[src/rtl/operand_fetch.sv]
// operand_fetch: read-side client of a 2R/1W register file.
//   Issues rs/rt read selectors, captures the registered read data one cycle
//   later (stage S1) and queues complete operand sets in an in-order output
//   FIFO towards execute. The register-file write port is snooped so that any
//   write the registered read missed is forwarded, both into S1 and into every
//   entry still waiting in the FIFO.
// Ports:
//   clock, reset_n                  clock, asynchronous active-low reset
//   in_valid/in_ready               fetch request handshake from decode
//   in_rs, in_rt, in_tag            source indices and opaque payload
//   rf_sel_out1/2                   read selectors (combinational copy of in_rs/in_rt)
//   rf_value_out1/2                 read data, valid the cycle after the selector edge
//   wb_enable, wb_sel, wb_value     snooped register-file write port
//   out_valid/out_ready             operand handshake towards execute
//   out_rs_value, out_rt_value,
//   out_tag                         FIFO head contents
// Build option:
//   OPFETCH_STATS_EN adds stat_fwd_count / stat_stall_count outputs.
module operand_fetch #(
    parameter int unsigned TAG_W     = 8,
    parameter int unsigned OUT_DEPTH = 2
) (
    input  logic             clock,
    input  logic             reset_n,
    input  logic             in_valid,
    output logic             in_ready,
    input  logic [4:0]       in_rs,
    input  logic [4:0]       in_rt,
    input  logic [TAG_W-1:0] in_tag,
    output logic [4:0]       rf_sel_out1,
    output logic [4:0]       rf_sel_out2,
    input  logic [31:0]      rf_value_out1,
    input  logic [31:0]      rf_value_out2,
    input  logic             wb_enable,
    input  logic [4:0]       wb_sel,
    input  logic [31:0]      wb_value,
    output logic             out_valid,
    input  logic             out_ready,
    output logic [31:0]      out_rs_value,
    output logic [31:0]      out_rt_value,
    output logic [TAG_W-1:0] out_tag
`ifdef OPFETCH_STATS_EN
    ,
    output logic [31:0]      stat_fwd_count,
    output logic [31:0]      stat_stall_count
`endif
);

    localparam int unsigned PTR_W = (OUT_DEPTH > 1) ? $clog2(OUT_DEPTH) : 1;
    localparam int unsigned CNT_W = $clog2(OUT_DEPTH + 1);
    localparam int unsigned OCC_W = CNT_W + 1;

    typedef struct packed {
        logic [4:0]       rs;
        logic [4:0]       rt;
        logic [31:0]      rs_val;
        logic [31:0]      rt_val;
        logic [TAG_W-1:0] tag;
    } entry_t;

    // A write hits an index only when enabled and not targeting r0.
    function automatic logic snoop_hit(input logic en, input logic [4:0] sel,
                                       input logic [4:0] idx);
        return en && (sel != 5'd0) && (sel == idx);
    endfunction

    function automatic logic [PTR_W-1:0] next_ptr(input logic [PTR_W-1:0] p);
        return (p == PTR_W'(OUT_DEPTH - 1)) ? '0 : p + PTR_W'(1);
    endfunction

    // Stage S1 state
    logic             s1_valid_q, s1_valid_d;
    logic [4:0]       s1_rs_q, s1_rs_d;
    logic [4:0]       s1_rt_q, s1_rt_d;
    logic [TAG_W-1:0] s1_tag_q, s1_tag_d;
    logic             s1_hit1_q, s1_hit1_d;
    logic             s1_hit2_q, s1_hit2_d;
    logic [31:0]      s1_fwd_q, s1_fwd_d;

    // Output FIFO state
    entry_t                 fifo_q [OUT_DEPTH];
    entry_t                 fifo_d [OUT_DEPTH];
    logic [OUT_DEPTH-1:0]   vld_q, vld_d;
    logic [PTR_W-1:0]       rd_ptr_q, rd_ptr_d;
    logic [PTR_W-1:0]       wr_ptr_q, wr_ptr_d;
    logic [CNT_W-1:0]       count_q, count_d;

    logic             deq_c;
    logic             accept_c;
    logic [OCC_W-1:0] occ_c;
    entry_t           push_c;

    assign rf_sel_out1  = in_rs;
    assign rf_sel_out2  = in_rt;
    assign out_valid    = (count_q != '0);
    assign out_rs_value = fifo_q[rd_ptr_q].rs_val;
    assign out_rt_value = fifo_q[rd_ptr_q].rt_val;
    assign out_tag      = fifo_q[rd_ptr_q].tag;

    // Occupancy after this edge must leave room for whatever S1 pushes next.
    always_comb begin : occupancy
        deq_c    = out_valid && out_ready;
        occ_c    = OCC_W'(count_q) + OCC_W'(s1_valid_q) - OCC_W'(deq_c);
        in_ready = (occ_c < OCC_W'(OUT_DEPTH));
        accept_c = in_valid && in_ready;
    end

    // S1 capture; a write on the accept edge is missed by the RF read, so keep it.
    always_comb begin : s1_next
        s1_valid_d = accept_c;
        s1_rs_d    = s1_rs_q;
        s1_rt_d    = s1_rt_q;
        s1_tag_d   = s1_tag_q;
        s1_hit1_d  = s1_hit1_q;
        s1_hit2_d  = s1_hit2_q;
        s1_fwd_d   = s1_fwd_q;
        if (accept_c) begin
            s1_rs_d   = in_rs;
            s1_rt_d   = in_rt;
            s1_tag_d  = in_tag;
            s1_hit1_d = snoop_hit(wb_enable, wb_sel, in_rs);
            s1_hit2_d = snoop_hit(wb_enable, wb_sel, in_rt);
            s1_fwd_d  = wb_value;
        end
    end

    // Entry pushed from S1: a write on the push edge beats the latched one.
    always_comb begin : push_entry
        push_c     = '0;
        push_c.rs  = s1_rs_q;
        push_c.rt  = s1_rt_q;
        push_c.tag = s1_tag_q;
        if (s1_rs_q == 5'd0)                          push_c.rs_val = '0;
        else if (snoop_hit(wb_enable, wb_sel, s1_rs_q)) push_c.rs_val = wb_value;
        else if (s1_hit1_q)                           push_c.rs_val = s1_fwd_q;
        else                                          push_c.rs_val = rf_value_out1;
        if (s1_rt_q == 5'd0)                          push_c.rt_val = '0;
        else if (snoop_hit(wb_enable, wb_sel, s1_rt_q)) push_c.rt_val = wb_value;
        else if (s1_hit2_q)                           push_c.rt_val = s1_fwd_q;
        else                                          push_c.rt_val = rf_value_out2;
    end

    // FIFO: in-place forwarding for resident entries, then pop, then push.
    always_comb begin : fifo_next
        fifo_d   = fifo_q;
        vld_d    = vld_q;
        rd_ptr_d = rd_ptr_q;
        wr_ptr_d = wr_ptr_q;
        for (int i = 0; i < OUT_DEPTH; i++) begin
            if (vld_q[i] && !(deq_c && (rd_ptr_q == PTR_W'(i)))) begin
                if (snoop_hit(wb_enable, wb_sel, fifo_q[i].rs)) fifo_d[i].rs_val = wb_value;
                if (snoop_hit(wb_enable, wb_sel, fifo_q[i].rt)) fifo_d[i].rt_val = wb_value;
            end
        end
        if (deq_c) begin
            vld_d[rd_ptr_q] = 1'b0;
            rd_ptr_d        = next_ptr(rd_ptr_q);
        end
        if (s1_valid_q) begin
            fifo_d[wr_ptr_q] = push_c;
            vld_d[wr_ptr_q]  = 1'b1;
            wr_ptr_d         = next_ptr(wr_ptr_q);
        end
        count_d = count_q + CNT_W'(s1_valid_q) - CNT_W'(deq_c);
    end

    always_ff @(posedge clock or negedge reset_n) begin : state_regs
        if (!reset_n) begin
            s1_valid_q <= 1'b0;
            s1_rs_q    <= '0;
            s1_rt_q    <= '0;
            s1_tag_q   <= '0;
            s1_hit1_q  <= 1'b0;
            s1_hit2_q  <= 1'b0;
            s1_fwd_q   <= '0;
            for (int i = 0; i < OUT_DEPTH; i++) fifo_q[i] <= '0;
            vld_q      <= '0;
            rd_ptr_q   <= '0;
            wr_ptr_q   <= '0;
            count_q    <= '0;
        end else begin
            s1_valid_q <= s1_valid_d;
            s1_rs_q    <= s1_rs_d;
            s1_rt_q    <= s1_rt_d;
            s1_tag_q   <= s1_tag_d;
            s1_hit1_q  <= s1_hit1_d;
            s1_hit2_q  <= s1_hit2_d;
            s1_fwd_q   <= s1_fwd_d;
            for (int i = 0; i < OUT_DEPTH; i++) fifo_q[i] <= fifo_d[i];
            vld_q      <= vld_d;
            rd_ptr_q   <= rd_ptr_d;
            wr_ptr_q   <= wr_ptr_d;
            count_q    <= count_d;
        end
    end

`ifdef OPFETCH_STATS_EN
    logic [31:0] fwd_cnt_q, fwd_cnt_d;
    logic [31:0] stall_cnt_q, stall_cnt_d;
    logic [31:0] fwd_inc_c;

    // Operands forwarded this edge: S1 push (latched or live write) plus resident entries.
    always_comb begin : stats_next
        fwd_inc_c = '0;
        if (s1_valid_q) begin
            if (s1_hit1_q || snoop_hit(wb_enable, wb_sel, s1_rs_q)) fwd_inc_c = fwd_inc_c + 32'd1;
            if (s1_hit2_q || snoop_hit(wb_enable, wb_sel, s1_rt_q)) fwd_inc_c = fwd_inc_c + 32'd1;
        end
        for (int i = 0; i < OUT_DEPTH; i++) begin
            if (vld_q[i] && !(deq_c && (rd_ptr_q == PTR_W'(i)))) begin
                if (snoop_hit(wb_enable, wb_sel, fifo_q[i].rs)) fwd_inc_c = fwd_inc_c + 32'd1;
                if (snoop_hit(wb_enable, wb_sel, fifo_q[i].rt)) fwd_inc_c = fwd_inc_c + 32'd1;
            end
        end
        fwd_cnt_d   = fwd_cnt_q + fwd_inc_c;
        stall_cnt_d = stall_cnt_q + 32'(in_valid && !in_ready);
    end

    always_ff @(posedge clock or negedge reset_n) begin : stats_regs
        if (!reset_n) begin
            fwd_cnt_q   <= '0;
            stall_cnt_q <= '0;
        end else begin
            fwd_cnt_q   <= fwd_cnt_d;
            stall_cnt_q <= stall_cnt_d;
        end
    end

    assign stat_fwd_count   = fwd_cnt_q;
    assign stat_stall_count = stall_cnt_q;
`endif

endmodule

[config.mk]
export PLATFORM = ihp-sg13g2
export DESIGN_NAME = operand_fetch
export DESIGN_NICKNAME = d
export VERILOG_FILES = /design/src/rtl/operand_fetch.sv
export SDC_FILE = /design/constraint.sdc
export NUM_CORES = 1
export LEC_CHECK = 0
export BUFFER_PORTS_ARGS = -buffer_cell sg13g2_buf_2
export CELL_PAD_IN_SITES_DETAIL_PLACEMENT = 1
export CELL_PAD_IN_SITES_GLOBAL_PLACEMENT = 2
export CORE_MARGIN = 30
export CORE_UTILIZATION = 40
export DETAILED_ROUTE_END_ITERATION = 12
export PLACE_DENSITY_LB_ADDON = 0.2
export SLEW_MARGIN = 40
export SYNTH_ARGS = -nofsm -noshare
export SYNTH_HDL_FRONTEND = slang
export SYNTH_SLANG_ARGS = --single-unit
[constraint.sdc]
create_clock -name clock -period 2.8 [get_ports clock]
set_input_delay 0 -clock clock [delete_from_list [all_inputs] [get_ports clock]]
set_output_delay 0 -clock clock [all_outputs]
set_load 0.01 [all_outputs]
==> impl_metrics.tcl, run 1 <==
set metrics [dict create \
    status "finished clean" \
    vias 9616 \
    cts-root-buf "buf_8" \
    yosys.area.top_type_share_pct 44.8 \
    slowest_stage "buf_1" \
    max_freq_mhz 491 \
    cts_tree "built" \
    syn-cell-area_um2 24400 \
    place_congestion 0.530 \
    ios 208 \
    hp-class "input port to flip-flop" \
    synth_fp_nets 1264 \
    cp-start-kind "flip-flop" \
    overflow 0 \
    die-height_um 307 \
    synthMuxAreaShare_pct 30.8 \
    hold_viol 0 \
    yosysMostFrequentCell "mux2_1" \
    synth_ff_type "dfrbpq_1" \
    insertion_delay_ns 0.31 \
    path_buf_inv 5 \
    synth_xor_xnor_area_share_pct 2.56 \
    core-area_um2 60500 \
    track_usage_pct 8.43 \
    yosysSeqAreaShare_pct 44.8 \
    cp_max_fo 8 \
    synth.area.top_cells "dfrbpq_1 (45%), mux2_1 (30%), buf_8 (4.3%), a221oi_1 (3.9%), o21ai_1 (2.5%)" \
    first_global_vias 11100 \
    ys_warn_count 1 \
    vias_per_cell 6.58 \
    nets 1587 \
    relSlewSlack_pct 72.6 \
    tightest_slew_ns 0.688 \
    synth_comb_area_leader "multiplexers" \
    slew_violations 0 \
    drc_errors 0 \
    r2r_setup_slack_ns 0.93 \
    die_area_um2 94200 \
    start_util_pct 40.3 \
    p_per_area_nw_per_um2 518 \
    fillCellCount 3862 \
    period_needed_ns 2.04 \
    synth_top_area_cell "dfrbpq_1" \
    ant_nets 0 \
    critPathCaptureType "output port" \
    clk_pin_slew_ns 0.03 \
    numCtsBuffers 33 \
    max-cap-violations 0 \
    placed_area_um2 25500 \
    rsz0062_at_grt "false" \
    die_x_um 307 \
    grt_max_degree 9 \
    syn_to_final_growth_pct 13.6 \
    syn_inst 1140 \
    ir_worst_vdd_mv 7.57 \
    first_iter_violations 467 \
    synth.distinct_cells 28 \
    synthSimpleGateAreaFrac_pct 6.33 \
    drtPass1Iterations 4 \
    drive_gt1_share_pct 17.8 \
    portBuffers 207 \
    max_stage_delay_ns 0.32 \
    wl_per_cell_um 42.1 \
    synth-compound-area-share_pct 6.66 \
    row_count 65 \
    wirelength_mm 61.6 \
    required_ns 2.80 \
    setup_violations 0 \
    taps 0 \
    antenna_found_initial 0 \
    path_cells "buf_1 -> buf_1 -> buf_1 -> buf_1 -> mux2_1 -> buf_2" \
    leakagePower_nw 2140 \
    cp_top_family "buffers and inverters" \
    clk_path_buf_depth 3 \
    multi_input_area_um2 11300 \
    register_area_um2 10900 \
    synth_common_cells "mux2_1 (410), dfrbpq_1 (223), buf_1 (76)" \
    crit_top_cell "buf_1" \
    cp_data_arrival_time_ns 2.04 \
    hpwlAfterDp_mm 48.8 \
    cts_resized 0 \
    syn_area_per_cell_um2 21.4 \
    antenna_cells 0 \
    path_class "flip-flop to output port" \
    cts_sinks 223 \
    grt_pass1_wl_mm 90.0 \
    cts-htree-levels 2 \
    clock_skew_ns 0.00816 \
    ys_ff_latch 223 \
    tns_ns 0 \
    min_period_over_period_pct 72.7 \
    fin_area_um2 27700 \
    drv_fanout 0 \
]
layout make-up:
cell class | count | share of cell area (%)
clock buffers | 33 | 5.01
multi-input cells | 763 | 40.8
clock inverters | 1 | 0.0196
flip-flops and latches | 223 | 39.4
repair buffers | 437 | 14.7
inverters | 5 | 0.0982
worst min-delay path: stages:
cell    delay, ns
buf_2        0.06
xor2_1       0.09
nor4_1       0.08
a21o_1       0.08
placed cells by master (no fill, tap or decap):
cell and instances:
nor2b_1 4, a221oi_1 65, a21o_1 3, inv_1 6
and2_1 2, nand2_1 8, buf_16 28, buf_8 7
o21ai_1 68, dfrbpq_1 223, or2_2 1, nand3_1 5
nor2_1 2, mux2_1 410, buf_1 165, nor4_1 4
a21oi_1 3, xnor2_1 32, or3_1 2, or4_1 2
buf_2 219, dlygate4sd3_1 51, mux2_2 4, nand4_1 4
nor3_1 66, xor2_1 11, nor4_2 1, nand2b_1 66
routing by layer:
layer | GRT usage (%) | vias to the layer above | wire, um
Metal3 | 14.2 | 100 | 28600
Metal5 | 0 | - | 0
Metal1 | - | 4956 | -
Metal4 | 0.0635 | 0 | 835
Metal2 | 19.9 | 4560 | 32100
cell families after synthesis:
kind of cell    Yosys count
buf+inv                 154
simple gates            167
flops                   223
compound gates          139
xor+xnor                 43
mux                     414
worst paths after layout:
kind                       startpoint               end  cells after the start
max                          rd_ptr_q  out_rs_value[19]                      6
min                         wb_sel[4]         s1_hit1_q                      4
max reg2reg                s1_rs_q[4]        fifo_q[51]                      7
min reg2reg                  wr_ptr_q          wr_ptr_q                      1
max in group asynchronous     reset_n        fifo_q[60]                      5
min in group asynchronous     reset_n        fifo_q[13]                      2
power breakdown:
part           total, mW  switching [mW]  internal [mW]
clock               2.52           0.945           1.58
combinational       4.92            2.04           2.88
sequential          6.92           0.570           6.35
sequential cells by signal, indices dropped and copies added, names as in the netlist, 2 cells and up:
| register | flops |
|---|---|
| count_q | 2 |
| s1_rt_q | 5 |
| vld_q | 2 |
| s1_fwd_q | 32 |
| s1_tag_q | 8 |
| fifo_q | 164 |
| s1_rs_q | 5 |
stage by stage:
stage	power, mW	setup slack (ns)	std cells	util, %	hold slack [ns]
after CTS	14.5	0.700	1462	45.8	0.00159
after floorplan	10.2	1.54	1140	-	0.0669
final	14.4	0.763	1462	45.8	0.0359
after detailed placement	11.9	0.828	1377	42.1	0.157
after global routing	15.1	0.577	1462	45.8	0.00970
after global placement	11.9	0.870	1377	42.1	0.157
repair_timing:
| item | CTS | global route |
|---|---|---|
| hold endpoints to repair | 54 | 0 |
| setup buffers | 0 | 0 |
| hold buffers | 51 | 0 |
Power figures use the tool's default switching activity.
==> inputs of run 2 (changes only) <==
==> constraint.sdc (replaced) <==
create_clock -name clock -period 2 [get_ports clock]
set_input_delay 0 -clock clock [delete_from_list [all_inputs] [get_ports clock]]
set_output_delay 0 -clock clock [all_outputs]
set_load 0.01 [all_outputs]
==> impl_metrics.tcl, run 2 (synthesized netlist as in run 1, its figures left out) <==
set metrics [dict create \
    cp_top_family "buffers and inverters" \
    antenna_cells 0 \
    cp-start-kind "flip-flop" \
    grt_max_degree 9 \
    first_global_vias 11000 \
    ios 208 \
    power.internal_mw 15.2 \
    tns_ns 0 \
    max-cap-violations 0 \
    die_x_um 307 \
    clock_skew_ns 0.0107 \
    hp-class "input port to flip-flop" \
    ir_worst_vdd_mv 8.43 \
    syn_to_final_growth_pct 14.9 \
    path_cells "buf_1 -> buf_1 -> buf_1 -> mux2_1 -> buf_2" \
    slew_violations 0 \
    postCtsHoldBufs 52 \
    vias 9824 \
    cts_sinks 223 \
    swShare_pct 25.0 \
    crit_top_cell "buf_1" \
    p_switching_mw 5.06 \
    antenna_found_initial 0 \
    final_cell_mix "mux2_1 (410), buf_2 (239), dfrbpq_1 (223), buf_1 (162), o21ai_1 (68)" \
    core-area_um2 60500 \
    path_buf_inv 4 \
    hold_viol 0 \
    first_iter_violations 409 \
    numCtsBuffers 33 \
    max_freq_mhz 545 \
    start_util_pct 40.3 \
    relSlewSlack_pct 83.0 \
    cts_resized 0 \
    track_usage_pct 8.55 \
    power.share.clock_pct 17.4 \
    slowest_stage "buf_1" \
    final_core_utilization_pct 46.3 \
    multi_input_area_um2 11300 \
    cp_max_fo 8 \
    die-height_um 307 \
    drc_errors 0 \
    path_class "flip-flop to output port" \
    top_regs "fifo_q (164), s1_fwd_q (32), s1_tag_q (8)" \
    nets 1613 \
    required_ns 2.00 \
    wirelength_mm 63.1 \
    row_count 65 \
    p_per_area_nw_per_um2 722 \
    taps 0 \
    seq_power_share_pct 48.0 \
    vias_per_cell 6.60 \
    min_period_over_period_pct 91.8 \
    status "finished clean" \
    largest_register "fifo_q" \
    setup_violations 0 \
    register_area_um2 10900 \
    leakagePower_nw 2130 \
    die_area_um2 94200 \
    insertion_delay_ns 0.31 \
    portBuffers 207 \
    combPwrFrac_pct 34.6 \
    largest_reg_flops 164 \
    postCtsSetupBuffers 0 \
    max_stage_delay_ns 0.32 \
    cp_data_arrival_time_ns 1.84 \
    drive_gt1_share_pct 19.4 \
    drtPass1Iterations 4 \
    wl_per_cell_um 42.4 \
    rsz0062_at_grt "false" \
    hpwlAfterDp_mm 49.4 \
    critPathCaptureType "output port" \
    overflow 0 \
    fillCellCount 3803 \
    cts_tree "built" \
    period_needed_ns 1.84 \
    clk_path_buf_depth 3 \
    cts-htree-levels 2 \
    place_congestion 0.530 \
    final_common_cell "mux2_1" \
    cts-root-buf "buf_8" \
    clk_pin_slew_ns 0.03 \
    drv_fanout 0 \
    tightest_slew_ns 0.425 \
    grt_pass1_wl_mm 90.9 \
    ant_nets 0 \
]
run 2: final cells by class:
type / count / share of cell area (%)
timing repair buffer: 463 / 15.6
clock inverter: 1 / 0.0194
sequential: 223 / 39.0
inverter: 5 / 0.0971
multi-input combinational: 763 / 40.4
clock buffer: 33 / 4.95
run 2: path summary, 6_finish.rpt:
| path | start | end | slack [ns] | depth (start not counted) |
|---|---|---|---|---|
| setup reg to reg | s1_rs_q[4] | fifo_q[149] | 0.29 | 7 |
| hold reg to reg | wr_ptr_q | wr_ptr_q | 0.29 | 1 |
| hold / removal | wb_sel[2] | s1_hit1_q | 0.07 | 4 |
| max in group asynchronous | reset_n | fifo_q[73] | 0.95 | 6 |
| min in group asynchronous | reset_n | s1_tag_q[3] | 0.35 | 2 |
| setup / recovery | rd_ptr_q | out_rt_value[0] | 0.16 | 5 |
run 2: tightest hold or removal path, stage by stage:
cell    delay [ns]
buf_2         0.10
xor2_1        0.10
nor4_1        0.05
a21o_1        0.08
run 2: per-stage QoR:
| stage | std cells | worst slack [ns] | hold slack, ns | instance area, um^2 | power, mW |
|---|---|---|---|---|---|
| floorplan | 1140 | 0.741 | 0.0669 | 24400 | 14.3 |
| global placement | 1402 | 0.302 | 0.154 | 25800 | 16.7 |
| detailed placement | 1402 | 0.270 | 0.153 | 25800 | 16.8 |
| CTS | 1488 | 0.136 | 0.0463 | 28000 | 20.4 |
| global route | 1488 | 0.0594 | 0.0524 | 28000 | 21.1 |
| finish | 1488 | 0.165 | 0.0669 | 28000 | 20.2 |
run 2: routing by layer:
layer   global-route usage (%)  vias up  wire (um)
Metal3                    14.4      102      29300
Metal4                   0.145        0        751
Metal5                       0        -          0
Metal2                    20.2     4701      33000
Metal1                       -     5021          -
run 2: power by group through the flow:
| stage | sequential, mW | combinational, mW | clock [mW] |
|---|---|---|---|
| 2_1_floorplan | 9.43 | 4.87 | 0 |
| 3_3_place_gp | 9.71 | 6.94 | 0 |
| 3_5_place_dp | 9.75 | 7.04 | 0 |
| 4_1_cts | 9.72 | 7.15 | 3.54 |
| 5_1_grt | 9.88 | 7.57 | 3.69 |
| 6_report | 9.70 | 7.00 | 3.52 |
==> inputs of run 3 (changes only) <==
--- a/config.mk
+++ b/config.mk
@@ -9,9 +9,9 @@
 export CELL_PAD_IN_SITES_DETAIL_PLACEMENT = 1
 export CELL_PAD_IN_SITES_GLOBAL_PLACEMENT = 2
 export CORE_MARGIN = 30
-export CORE_UTILIZATION = 40
+export CORE_UTILIZATION = 42
 export DETAILED_ROUTE_END_ITERATION = 12
-export PLACE_DENSITY_LB_ADDON = 0.2
+export PLACE_DENSITY = 0.91
 export SLEW_MARGIN = 40
 export SYNTH_ARGS = -nofsm -noshare
 export SYNTH_HDL_FRONTEND = slang
==> impl_metrics.tcl, run 3 (synthesized netlist as in run 1, its figures left out) <==
set metrics [dict create \
    min_period_over_period_pct 95.6 \
    clk_path_buf_depth 3 \
    vias 10100 \
    hold_viol 0 \
    combPwrFrac_pct 34.6 \
    antenna_found_initial 0 \
    ios 208 \
    taps 0 \
    core-area_um2 57300 \
    drive_gt1_share_pct 18.9 \
    die_x_um 301 \
    clk_pin_slew_ns 0.03 \
    drv_fanout 0 \
    insertion_delay_ns 0.31 \
    power.share.clock_pct 17.4 \
    slew_violations 0 \
    ir_worst_vdd_mv 6.74 \
    numCtsBuffers 33 \
    overflow 0 \
    grt_max_degree 9 \
    required_ns 2.19 \
    cp_max_fo 8 \
    nets 1605 \
    start_util_pct 42.6 \
    fillCellCount 3603 \
    die_area_um2 90600 \
    postCtsHoldBufs 52 \
    period_needed_ns 1.91 \
    seq_power_share_pct 48.0 \
    tightest_slew_ns 0.536 \
    setup_violations 0 \
    rsz0062_at_grt "false" \
    dp_slack_ns 0.220 \
    tns_ns 0 \
    max_freq_mhz 523 \
    swShare_pct 25.2 \
    setup_slack_ns 0.0874 \
    die-height_um 301 \
    hpwlAfterDp_mm 49.1 \
    drtPass1Iterations 4 \
    power.internal_mw 15.1 \
    clock_skew_ns 0.0110 \
    portBuffers 207 \
    cp-start-kind "flip-flop" \
    track_usage_pct 8.78 \
    top_regs "fifo_q (164), s1_fwd_q (32), s1_tag_q (8)" \
    cts-htree-levels 2 \
    relSlewSlack_pct 78.6 \
    grt_pass1_wl_mm 90.2 \
    cts_sinks 223 \
    final_cell_mix "mux2_1 (410), buf_2 (230), dfrbpq_1 (223), buf_1 (163), o21ai_1 (68)" \
    path_class "flip-flop to flip-flop" \
    final_common_cell "mux2_1" \
    cts_tree "built" \
    largest_reg_flops 164 \
    cp_data_arrival_time_ns 2.10 \
    leakagePower_nw 1920 \
    antenna_cells 0 \
    wl_per_cell_um 42.1 \
    cts-root-buf "buf_8" \
    p_per_area_nw_per_um2 725 \
    cts_resized 0 \
    hp-class "input port to flip-flop" \
    first_global_vias 11100 \
    vias_per_cell 6.81 \
    postCtsSetupBuffers 0 \
    ant_nets 0 \
    max-cap-violations 0 \
    critPathCaptureType "flip-flop" \
    first_iter_violations 613 \
    row_count 63 \
    wirelength_mm 62.3 \
    drc_errors 0 \
    syn_to_final_growth_pct 14.5 \
    largest_register "fifo_q" \
    p_switching_mw 5.11 \
    status "finished clean" \
    hold_ws_ns 0.0521 \
    place_congestion 0.557 \
]
run 3: cell count changes in the layout (fill, tap and decap cells not counted), sizes merged:
cell,change
buf,-8
run 3: final timing paths:
check / start / end / slack, ns / cells past startpoint
max: s1_rs_q[4] / fifo_q[59] / 0.09 / 9
min: wb_sel[0] / s1_hit2_q / 0.05 / 5
max reg2reg: s1_rs_q[4] / fifo_q[59] / 0.09 / 9
min reg2reg: wr_ptr_q / wr_ptr_q / 0.29 / 1
max in group asynchronous: reset_n / fifo_q[59] / 0.89 / 5
min in group asynchronous: reset_n / s1_tag_q[5] / 0.36 / 2
run 3: layer usage:
layer   global-route usage, %  routed length (um)
Metal2                   20.8               31900
Metal4                  0.180                1230
Metal5                      0                  13
Metal3                   14.7               29200
run 3: per-stage QoR:
stage               power [mW]  cells  util, %  instance area [um^2]
floorplan                 14.3   1140        -                 24400
global placement          16.5   1394     44.9                 25700
detailed placement        16.7   1394     44.9                 25700
CTS                       20.4   1480     48.8                 27900
global route              21.1   1480     48.8                 27900
finish                    20.3   1480     48.8                 27900
run 3: final cells by class:
cell class                      instances  area [um^2]  area share, %
Timing Repair Buffer                  455         4270           15.3
Clock buffer                           33         1390           4.97
Sequential cell                       223        10900           39.1
Multi-Input combinational cell        763        11300           40.5
Clock inverter                          1         5.44         0.0195
Inverter                                5         27.2         0.0974
run 3: worst max-delay path, stage by stage (launching register included):
cell and delay (ns):
dfrbpq_1 0.23, xnor2_1 0.13, nand3_1 0.10, buf_1 0.22, buf_1 0.22, buf_1 0.19
buf_1 0.21, nor3_1 0.08, a221oi_1 0.24, mux2_1 0.17
run 3: power by group through the flow:
stage / clock network [mW] / registers [mW] / logic, mW
finish: 3.52 / 9.73 / 7.00
CTS: 3.53 / 9.74 / 7.10
floorplan: 0 / 9.43 / 4.87
global route: 3.69 / 9.88 / 7.56
detailed placement: 0 / 9.78 / 6.96
global placement: 0 / 9.68 / 6.80
